`src/rtl/counter.sv`:
```
// Iteration down-counter for the shift-add multiplier: Load presets ITERATIONS, K flags exhaustion.
// Optional macro COUNTER_DEBUG_EN exposes the internal count on output port Count.
module counter #(
  parameter int ITERATIONS = 32,
  parameter int WIDTH      = 6
) (
  input  logic             Clk,
  input  logic             Rst,
  input  logic             Load,
  output logic             K
`ifdef COUNTER_DEBUG_EN
  ,
  output logic [WIDTH-1:0] Count
`endif
);

  typedef enum logic [1:0] {
    IDLE = 2'b00,
    RUN  = 2'b01,
    DONE = 2'b10
  } state_t;

  localparam logic [WIDTH-1:0] PRESET = WIDTH'(ITERATIONS);
  localparam logic [WIDTH-1:0] ONE    = WIDTH'(1);

  state_t           state, state_next;
  logic [WIDTH-1:0] count, count_next;
  logic             k_q, k_next;

  // NOTE: sequential state uses non-blocking assignments so every register
  // samples pre-edge values regardless of statement order.
  always_ff @(posedge Clk or negedge Rst) begin
    if (!Rst) begin
      state <= IDLE;
      count <= '0;
      k_q   <= 1'b0;
    end else begin
      state <= state_next;
      count <= count_next;
      k_q   <= k_next;
    end
  end

  // NOTE: every output of this block is defaulted first, so no path can
  // leave a value unassigned and infer a latch.
  always_comb begin
    state_next = state;
    count_next = count;
    k_next     = k_q;

    if (Load) begin
      state_next = RUN;
      count_next = PRESET;
      k_next     = 1'b0;
    end else begin
      unique case (state)
        IDLE: begin
          count_next = '0;
          k_next     = 1'b0;
        end
        RUN: begin
          // A count of 0 cannot occur in RUN; treat it like 1 rather than wrap.
          if (count > ONE) begin
            count_next = count - ONE;
            k_next     = 1'b0;
          end else begin
            state_next = DONE;
            count_next = '0;
            k_next     = 1'b1;
          end
        end
        DONE: begin
          count_next = '0;
          k_next     = 1'b1;
        end
        default: begin
          state_next = IDLE;
          count_next = '0;
          k_next     = 1'b0;
        end
      endcase
    end
  end

  assign K = k_q;

`ifdef COUNTER_DEBUG_EN
  assign Count = count;
`endif

endmodule

```
`config.mk`:
```
export PLATFORM = asap7
export DESIGN_NAME = counter
export DESIGN_NICKNAME = d
export VERILOG_FILES = /design/src/rtl/counter.sv
export SDC_FILE = /design/constraint.sdc
export NUM_CORES = 1
export LEC_CHECK = 0
export BUFFER_PORTS_ARGS = -buffer_cell BUFx2_ASAP7_75t_R
export CORE_AREA = 0.5 0.5 4.6 4.8
export CORNER = WC
export DETAILED_ROUTE_END_ITERATION = 10
export DIE_AREA = 0 0 5.1 5.3
export GPL_ROUTABILITY_DRIVEN = 0
export GPL_TIMING_DRIVEN = 1
export SYNTH_ARGS = -nofsm -noshare
export SYNTH_HDL_FRONTEND = slang
export SYNTH_SLANG_ARGS = --single-unit
```
`constraint.sdc`:
```
# times in ps, capacitances in fF
create_clock -name Clk -period 380 [get_ports Clk]
set_input_delay 38 -clock Clk [delete_from_list [all_inputs] [get_ports Clk]]
set_output_delay 38 -clock Clk [all_outputs]
set_load 2 [all_outputs]
```
Yosys cells after proc, flatten, opt, wreduce, memory -nomap -nowiden --
Cells that the tools add are included.
Storage, ports and cells: flip-flop bits (word level) 9, input bits 3, output and inout port bits 1, logic and storage cells 21
Operators by class: add/subtract/negate cells 1, magnitude comparators 1, equal/unequal tests 4, muxes and demuxes 9, reduce and logical (&&, ||, !) cells 3
Operators by type and width (count):
- $mux 6 | 3
- $gt 6x1->1 const B | 1
- $sub 6x1->6 const B | 1
- $mux 2 | 2
- $pmux 2 s2 | 1
- $ne 3x3->1 const B | 1
- $eq 2x1->1 const B | 1
- $eq 2x2->1 const B | 1
- $logic_not 2->1 | 1
- $mux 1 | 2
- $ne 2x1->1 const B | 1
- $pmux 1 s2 | 1
- $reduce_and 2->1 | 1
- $reduce_or 2->1 | 1

Logic depth before layout (Yosys ltp) --
Gate-level depths: netlist of run 1.
depth in word-level cells 4, mapped depth 4, mapped depth without buffers 3

Least setup slack after synthesis of run 1 --
Ideal clock, no wire load.
path kind register to register, from reg count[1], to reg count[2], library setup time 36.6 ps, arrival 278.3 ps, required time 343.4 ps, path slack 65.1 ps, cell stages (with the launch flop) 5, cells stage by stage DFFASRHQNx1 AND5x1 OR4x1 BUFx6f AOI21x1
On the way: cells in the longest elaborated chain, start to end 4, elaborated cells on any way between the ends 5
Ends and longest elaborated chain:
- start: declaration | line 27 | logic [WIDTH-1:0] count, count_next;
- start signal: assignment | line 39 | count <= count_next;
- $sub 6x1->6 / $gt 6x1->1 (equally long branches) | line 64, 63
- $mux 6 (*) | line 63 | if (count > ONE) begin
- $mux 6 (*) | line 56 | unique case (state)
- $mux 6 (*) | line 51 | if (Load) begin
- named net count_next[2] | line 27
The timed path passes the listed nets; every way through them passes the cells marked *. A chain may end at the register's enable or synchronous reset.

Worst setup path in the final report of run 1 --
from reg count[3], to reg count[2]
On the way: cells in the longest elaborated chain, start to end 4
Ends and longest elaborated chain (line):
- $gt 6x1->1 | 63
- $mux 6 | 63
- $mux 6 | 56
- $mux 6 | 51
- named net count_next[2] | 27
The timed path passes the listed nets, and every way through them passes these cells.

==> metrics.md, run 1 <==
| Metric | Value |
|---|---|
| Leak | `roughly 66 nW` |
| Min-Delay Path Class | `in2async` |
| Final Slew Violations | `0` |
| Status | `completed` |
| Non-Filler Instances | `85` |
| Part of the power in the clock network | `14.6%` |
| Routed wl M4 | `5 um` |
| Final Hold Viols | `0` |
| Core area | `between 15 and 20 um^2` |
| Fmax | `a little under 3 GHz` |
| Worst Max-Slew Pin Slew | `about 150 ps` |
| Pwr dens | `approximately 13000 nW/um^2` |
| Total track usage | `between 5 and 6%` |
| TritonRoute pass-1 iters | `2` |
| Clk buf depth | `2` |
| Worst path arrival time | `365 ps` |
| Synth top area cells | `DFFASRHQNx1 54%, XOR2x2 7.6%, NOR2x2 6.9%` |
| # IOs | `4` |
| CTS buffer count | `3` |
| TNS Setup | `0 ps` |
| Final nets | `between 50 and 60` |
| Setup violators final | `0` |
| Per-cell routed wire length | `~0.98 um` |
| Die width | `5.10 um` |
| Critical path type | `reg2reg` |
| Critical path data required time | `between 400 and 500 ps` |
| Design area | `roughly 8.1 um^2` |
| Sw Share | `approximately 36%` |
| Comb pwr share | `between 50% and 60%` |
| Post_cts resized | `0` |
| Post-CTS Setup Bufs | `0` |
| H-tree levels | `1` |
| Synthesized area | `~6.3 um^2` |
| Largest net degree at the start of global routing | `10` |
| VDD IR max | `roughly 0.0035 V` |
| Highest-delay cell along the critical path | `OR4x1` |
| Iteration-0 DRC Markers | `8` |
| Seq/Total Area, Yosys | `~54%` |
| Clock skew | `~3.5 ps` |
| Routed length on M2 | `29 um` |
| Worst Path Buf+Inv | `0` |
| CP Launch Type | `register` |
| CP top delay family | `simple AND/OR/NAND/NOR gates` |
| Net switching power | `a little under 0.00004 W` |
| MaxCap Viol Count | `0` |
| Cell variety after synth | `17` |
| Hpwl dp | `about 65 um` |
| Flop pwr share | `34.1%` |
| Vias per cell | `between 4 and 5` |
| Remaining Overflow, GRT | `0` |
| Placement Cell Area | `7.77 um^2` |
| Chip Height | `about 5.3 um` |
| Final hold slack | `roughly 1.1 ps` |
| Worst path cell trace | `AND5x1 > OR4x1 > AOI21x1` |
| Crit end category | `register` |
| Slowest stage delay, CP | `115 ps` |
| Worst skew pair latency | `56 ps` |
| CTS tree | `done` |
| Antenna diode count | `0` |
| Die Area | `27.0 um^2` |
| Power, Total | `0.000107 W` |
| Vias in the first global route | `roughly 340` |
| Mapped Avg Cell Area | `roughly 0.17 um^2` |
| Pint | `0.0000684 W` |
| First-pass GRT wire length | `between 100 and 150 um` |
| Post-Place Cells | `80` |
| Crit path time final | `between 300 and 400 ps` |
| Hold buffer count at CTS | `1` |
| Most frequent cells in the layout | `10 x BUFx2, 9 x DFFASRHQNx1, 9 x TIEHIx1` |
| Post-synthesis cell count | `38` |
| Top cell type's share of synthesized area | `a little over half` |
| Max FO, Critical Path | `6` |
| Rows | `15` |
| Routed Wire Length | `83 um` |
| P&R area growth vs syn | `28.6%` |
| Port buffer count | `3` |
| Commonest non-fill, non-tap cell in the layout | `BUFx2` |
| M3 WL | `roughly 43 um` |
| Initial core utilization | `between 30% and 40%` |
| Root Driver | `BUFx2` |
| Via count | `roughly 380` |
| Synth Register Bits | `9` |
| Synth area leader | `DFFASRHQNx1` |
| DRC Markers | `0` |
| Share of cells above drive strength 1 | `a little under two fifths` |
| Clock sinks | `9` |
| RSZ-0062 raised after global routing | `no` |
| Relative slew slack | `around 52%` |
| Synth warnings | `1` |
| Antenna viol nets, final | `0` |
| Period utilization | `89.5%` |
| Clk slew on worst S/H paths | `about 27 ps` |
[cells by family (layout without fill, tap and decap cells)]
logic type	after synthesis	count (layout)	synth area share [%]
buffers and inverters	7	16	6.45
AO/OA/AOI/OAI	4	4	6.45
flip-flops	9	9	53.9
XOR/XNOR	3	3	7.60
other	1	9	0.691
AND/OR/NAND/NOR	14	14	24.9
[registers in the layout (all words and copies together) (netlist names)]
register,cells
K,1
state,2
count,6
[final cells by class]
class	instances	area, um^2
sequential	9	3.41
fill	82	8.27
inverter	6	0.262
tie	9	0.394
multi-input combinational	21	2.46
clock buffer	4	0.292
timing repair buffer	6	0.437
tap	30	0.875
[worst register-to-register path, stage by stage (launching register included)]
cell,delay (ps)
DFFASRHQNx1,109
AND5x1,51
OR4x1,115
AOI21x1,34
[power groups by stage]
stage,Clock (W),Combinational [W],Sequential (W)
finish,0.0000157,0.0000550,0.0000366
floorplan,0,0.0000491,0.0000376
global placement,0,0.0000547,0.0000370
detailed placement,0,0.0000549,0.0000370
global route,0.0000166,0.0000577,0.0000372
CTS,0.0000159,0.0000552,0.0000366
[worst paths after layout]
check	startpoint	slack, ps	end	depth (start not counted)
max	count[3]	40	count[2]	3
min	Rst	1	K	2
max reg2reg	count[3]	40	count[2]	3
min reg2reg	count[5]	102	count[5]	2
max in group asynchronous	Rst	358	count[3]	2
min in group Clk	Load	28	state[0]	3
[per-stage QoR]
stage	setup WS [ps]	utilization, %
after floorplan	65.1	-
after global placement	43.8	47.4
after detailed placement	40.3	47.4
after CTS	41.4	49.6
after global routing	31.7	49.6
final	39.8	49.6
[routing by layer]
metal	vias to the layer above	track usage [%]	share of wire (%)
M1	148	-	-
M2	213	11.3	35
M3	13	7.83	52
M4	4	1.77	6.0
M5	0	4.66	4.8
M6	0	0	0
M7	-	0	0
[Yosys cell counts]
cell type,instances
AND2x2,1
OA21x2,2
AOI21x1,1
NOR2x2,3
TIEHIx1,1
INVx1,6
OR4x1,2
AND4x2,1
NAND2x1,1
NAND2x2,1
DFFASRHQNx1,9
XOR2x2,3
AND5x1,2
AND3x1,2
NOR2x1,1
BUFx6f,1
AO21x1,1
Power figures use the tool's default switching activity.
==> run 2, diff against run 1 <==
--- a/config.mk
+++ b/config.mk
@@ -14,2 +14,3 @@
 export GPL_TIMING_DRIVEN = 1
+export SKIP_CTS_REPAIR_TIMING = 1
 export SYNTH_ARGS = -nofsm -noshare
==> constraint.sdc (replaced) <==
# times in ps, capacitances in fF
create_clock -name Clk -period 380 [get_ports Clk]
set_input_delay 76 -clock Clk [delete_from_list [all_inputs] [get_ports Clk]]
set_output_delay 76 -clock Clk [all_outputs]
set_load 2 [all_outputs]
==> run 2 against run 1 <==
Sequential power is essentially flat. Total power is essentially flat. Hold slack gained 15 ps. Largest power group unchanged. Wire length is the same. Count of clock-buffer cells in the layout is the same. Critical path depth is the same. Core utilization shrank 0.44 points. Maximum frequency grew 0.42%. Clock skew grew 0.19 ps. Via count grew 2.9%.
==> metrics.md, run 2 (synthesis gave the netlist of run 1 again) <==
| Metric | Value |
|---|---|
| Status | `completed` |
| H-tree levels | `1` |
| Via count | `about 390` |
| Setup violators final | `0` |
| Worst Path Buf+Inv | `0` |
| FILL cells | `83` |
| P&R area growth vs syn | `27.4%` |
| Final Slew Violations | `0` |
| Min-Delay Path Class | `in2async` |
| Routed Wire Length | `83 um` |
| CP Launch Type | `register` |
| Iteration-0 DRC Markers | `8` |
| M3 WL | `about 41 um` |
| Final Hold Viols | `0` |
| Remaining Overflow, GRT | `0` |
| Share of cells above drive strength 1 | `a little under two fifths` |
| Placement Cell Area | `~7.8 um^2` |
| Layout Utilization | `between 40% and 50%` |
| Per-cell routed wire length | `between 0.9 and 1 um` |
| Worst Max-Slew Pin Slew | `between 150 and 200 ps` |
| Rows | `15` |
| Top sig layer | `M5` |
| Worst path cell trace | `AND5x1 > OR4x1 > AOI21x1` |
| TNS Setup | `0 ps` |
| Highest-delay cell along the critical path | `OR4x1` |
| Largest register FFs | `6` |
| Core area | `between 15 and 20 um^2` |
| Total track usage | `5.03%` |
| Most frequent cells in the layout | `9 x DFFASRHQNx1, 9 x TIEHIx1, 9 x BUFx2` |
| Antenna viol nets, final | `0` |
| Clk buf depth | `2` |
| Routed wl M4 | `about 7 um` |
| MaxCap Viol Count | `0` |
| Hpwl dp | `between 60 and 70 um` |
| Fmax | `between 2 and 3 GHz` |
| Most flops, register | `count` |
| DRC Markers | `0` |
| Period utilization | `between 80% and 90%` |
| Clock skew | `~3.7 ps` |
| RSZ-0062 raised after global routing | `no` |
| Max FO, Critical Path | `6` |
| Antenna diode count | `0` |
| # IOs | `4` |
| VDD IR max | `approximately 0.0035 V` |
| Critical path data required time | `between 400 and 500 ps` |
| Leak | `~65 nW` |
| Die width | `a little over 5 um` |
| Die Area | `around 27 um^2` |
| CTS tree | `done` |
| Worst R2R Start | `count[3]` |
| Crit end category | `register` |
| Worst skew pair latency | `roughly 57 ps` |
| Routed length on M2 | `a little under 30 um` |
| Clk slew on worst S/H paths | `between 20 and 30 ps` |
| Worst path arrival time | `~360 ps` |
| Initial core utilization | `between 30% and 40%` |
| First-pass GRT wire length | `~150 um` |
| Chip Height | `roughly 5.3 um` |
| CP top delay family | `simple AND/OR/NAND/NOR gates` |
| Port buffer count | `3` |
| Vias in the first global route | `between 300 and 400` |
| Root Driver | `BUFx2` |
| Final nets | `just under 60` |
| Largest net degree at the start of global routing | `10` |
| Clock sinks | `9` |
| Critical path type | `reg2reg` |
| CTS buffer count | `3` |
| TritonRoute pass-1 iters | `2` |
| Critical Path Source | `count[3]` |
| Design area | `a little over 8 um^2` |
| Vias per cell | `about 4.6` |
| Pwr dens | `about 13000 nW/um^2` |
| Slowest stage delay, CP | `114 ps` |
| Relative slew slack | `52.9%` |
| Crit path time final | `339 ps` |
==> run 2: cell count changes in the layout (fill, tap and decap cells not counted), sizes merged <==
cell / change
BUF: -1
==> run 2: per-stage QoR <==
stage / worst slack, ps / total power, W / std cells / hold slack (ps)
2_1_floorplan: 65.1 / 0.0000867 / 46 / 47.8
3_3_place_gp: 43.8 / 0.0000917 / 80 / 82.0
3_5_place_dp: 40.3 / 0.0000920 / 80 / 81.9
4_1_cts: 41.4 / 0.000108 / 84 / 16.0
5_1_grt: 31.7 / 0.000111 / 84 / 15.0
6_report: 41.2 / 0.000107 / 84 / 16.1
==> run 2: where the power goes <==
group	leakage, nW	internal (W)	switching, W
clock	3.77	0.00000826	0.00000741
sequential	19.1	0.0000303	0.00000628
combinational	41.8	0.0000297	0.0000253
==> run 2: worst register-to-register path, delay by kind of cell, from the launching register on <==
kind / cells / stage delay (ps)
AND/OR/NAND/NOR: 2 / 165
flip-flops: 1 / 109
AO/OA/AOI/OAI: 1 / 34
==> run 2: cell type report <==
class                   count  area, um^2  share of cell area, %
inverters                   6       0.262                   3.25
flip-flops and latches      9        3.41                   42.3
tie cells                   9       0.394                   4.88
clock buffers               4       0.292                   3.62
multi-input cells          21        2.46                   30.6
repair buffers              5       0.365                   4.52
well taps                  30       0.875                   10.8
==> run 2: worst paths after layout <==
path / to / slack [ps] / depth (start not counted)
worst max-delay path: count[2] / 41 / 3
worst min-delay path: K / 16 / 1
worst max register to register: count[2] / 41 / 3
worst min register to register: count[5] / 102 / 2
max in group asynchronous: count[1] / 343 / 1
min in group Clk: state[0] / 66 / 3
==> run 2: metal layers <==
metal	vias to the layer above	global-route usage, %
M1	146	-
M2	213	11.1
M3	26	7.83
M4	4	1.95
M5	0	4.66
M6	0	0
M7	-	0
==> run 3, diff against run 2 <==
Settings changed: CORE_AREA 0.5 0.5 4.6 4.8 to 1 1 5.1 5.3, CTS_CLUSTER_SIZE from default to 30, DIE_AREA 0 0 5.1 5.3 to 0 0 6.1 6.3.
==> run 3 against run 2 <==
Sequential share of layout area down 0.38 points. Wire length down 1.2%. Hold slack worse by 0.17 ps. Clock power about the same. Global-route usage down 1.8 points. Combinational power up 3%. Final cell count up 1.2%. Highest routed layer unchanged. Total power up 0.73%. Final area up 0.90%. Core utilization up 0.44 points.
==> metrics.md, run 3 (synthesis gave the netlist of run 1 again) <==
| Metric | Value |
|---|---|
| Most flops, register | `count` |
| RR Endpoint | `count[2]` |
| CTS tree | `done` |
| TritonRoute pass-1 iters | `2` |
| Per-cell routed wire length | `0.965 um` |
| Core area | `around 16 um^2` |
| Clk buf depth | `2` |
| Design area | `a little over 8 um^2` |
| Setup violators final | `0` |
| # IOs | `4` |
| Worst reg2reg path depth | `3` |
| Port buffer count | `3` |
| Worst R2R Start | `count[4]` |
| Max FO, Critical Path | `6` |
| Antenna diode count | `0` |
| Largest register FFs | `6` |
| Power, Total | `between 0.0001 and 0.00015 W` |
| CP Launch Type | `register` |
| Fmax | `3.05 GHz` |
| P&R area growth vs syn | `28.6%` |
| First-pass GRT wire length | `148 um` |
| Final Slew Violations | `0` |
| Remaining Overflow, GRT | `0` |
| Final Hold Viols | `0` |
| DRC Markers | `0` |
| Comb pwr share | `52.4%` |
| Hpwl dp | `roughly 67 um` |
| Crit path time final | `328 ps` |
| Die Area | `38.4 um^2` |
| Final nets | `59` |
| Chip Height | `about 6.3 um` |
| Setup ws final | `51.6 ps` |
| Min-Delay Path Class | `in2async` |
| Period utilization | `about 86%` |
| Status | `completed` |
| MaxCap Viol Count | `0` |
| Critical path type | `reg2reg` |
| Rows | `15` |
| Total track usage | `approximately 3.3%` |
| Leak | `~66 nW` |
| Worst Max-Slew Pin Slew | `153 ps` |
| Via count | `384` |
| Sw Share | `35.9%` |
| Vias in the first global route | `~360` |
| Iteration-0 DRC Markers | `6` |
| Worst path arrival time | `353 ps` |
| Net switching power | `0.0000388 W` |
| TNS Setup | `0 ps` |
| Most frequent cells in the layout | `10 x BUFx2, 9 x DFFASRHQNx1, 9 x TIEHIx1` |
| Antenna viol nets, final | `0` |
| Initial core utilization | `around two fifths` |
| Root Driver | `BUFx2` |
| Routed Wire Length | `between 80 and 90 um` |
| Worst skew pair latency | `56 ps` |
| H-tree levels | `1` |
| Clk slew on worst S/H paths | `about 27 ps` |
| Part of the power in the clock network | `14.4%` |
| Commonest non-fill, non-tap cell in the layout | `BUFx2` |
| RSZ-0062 raised after global routing | `no` |
| Clock skew | `3.73 ps` |
| Clock sinks | `9` |
| Largest net degree at the start of global routing | `10` |
| Pint | `between 0.00006 and 0.00007 W` |
| Die width | `between 6 and 7 um` |
| Layout Utilization | `49.6%` |
| Pwr dens | `13300 nW/um^2` |
| Crit end category | `register` |
| Share of cells above drive strength 1 | `about two fifths` |
| Pre-CTS WS | `48.8 ps` |
| Vias per cell | `between 4 and 5` |
| Relative slew slack | `between 50% and 60%` |
| Flop pwr share | `33.2%` |
| CTS buffer count | `3` |
| Worst reg2reg setup slack | `a little over 50 ps` |
| Critical path data required time | `between 400 and 500 ps` |
| VDD IR max | `0.00348 V` |
| Placement Cell Area | `around 7.8 um^2` |
-- run 3: power groups by stage --
stage,sequential (W),combinational [W],clock (W)
after floorplan,0.0000376,0.0000491,0
after global placement,0.0000365,0.0000567,0
after detailed placement,0.0000365,0.0000568,0
after CTS,0.0000360,0.0000569,0.0000159
after global routing,0.0000365,0.0000593,0.0000168
final,0.0000359,0.0000566,0.0000156
-- run 3: how the worst max path moves through the flow --
stage	startpoint	endpoint	depth (start not counted)
finish	count[4]	count[2]	3
global route	count[4]	state[0]	3
CTS	count[4]	count[2]	3
detailed placement	count[4]	count[2]	3
global placement	count[4]	count[2]	3
floorplan	count[1]	count[2]	4
-- run 3: through the flow --
stage	instances	hold WS (ps)
after floorplan	46	47.8
after global placement	81	81.7
after detailed placement	81	81.9
after CTS	85	16.4
after global routing	85	13.4
final	85	15.9
-- run 3: per-layer routing --
layer  wire length (um)  part of all wire, %  vias to the layer above  global-route usage [%]
M1                    -                    -                      148                       -
M2                   29                   35                      221                    6.34
M3                   42                   51                       11                    5.86
M4                    4                  4.9                        4                    1.15
M5                    5                  6.1                        0                    2.83
M6                    0                    0                        0                       0
M7                    0                    0                        -                       0
-- run 3: final cells by class --
type | count | area (um^2)
Clock buffer | 4 | 0.292
Fill cell | 94 | 8.27
Inverter | 6 | 0.262
Multi-Input combinational cell | 21 | 2.46
Sequential cell | 9 | 3.41
Tap cell | 30 | 0.875
Tie cell | 9 | 0.394
Timing Repair Buffer | 6 | 0.437
-- run 3: worst max-delay path, stage by stage, from the launching register on --
cell and delay [ps]:
DFFASRHQNx1 102, AND5x1 46, OR4x1 114, AOI21x1 33
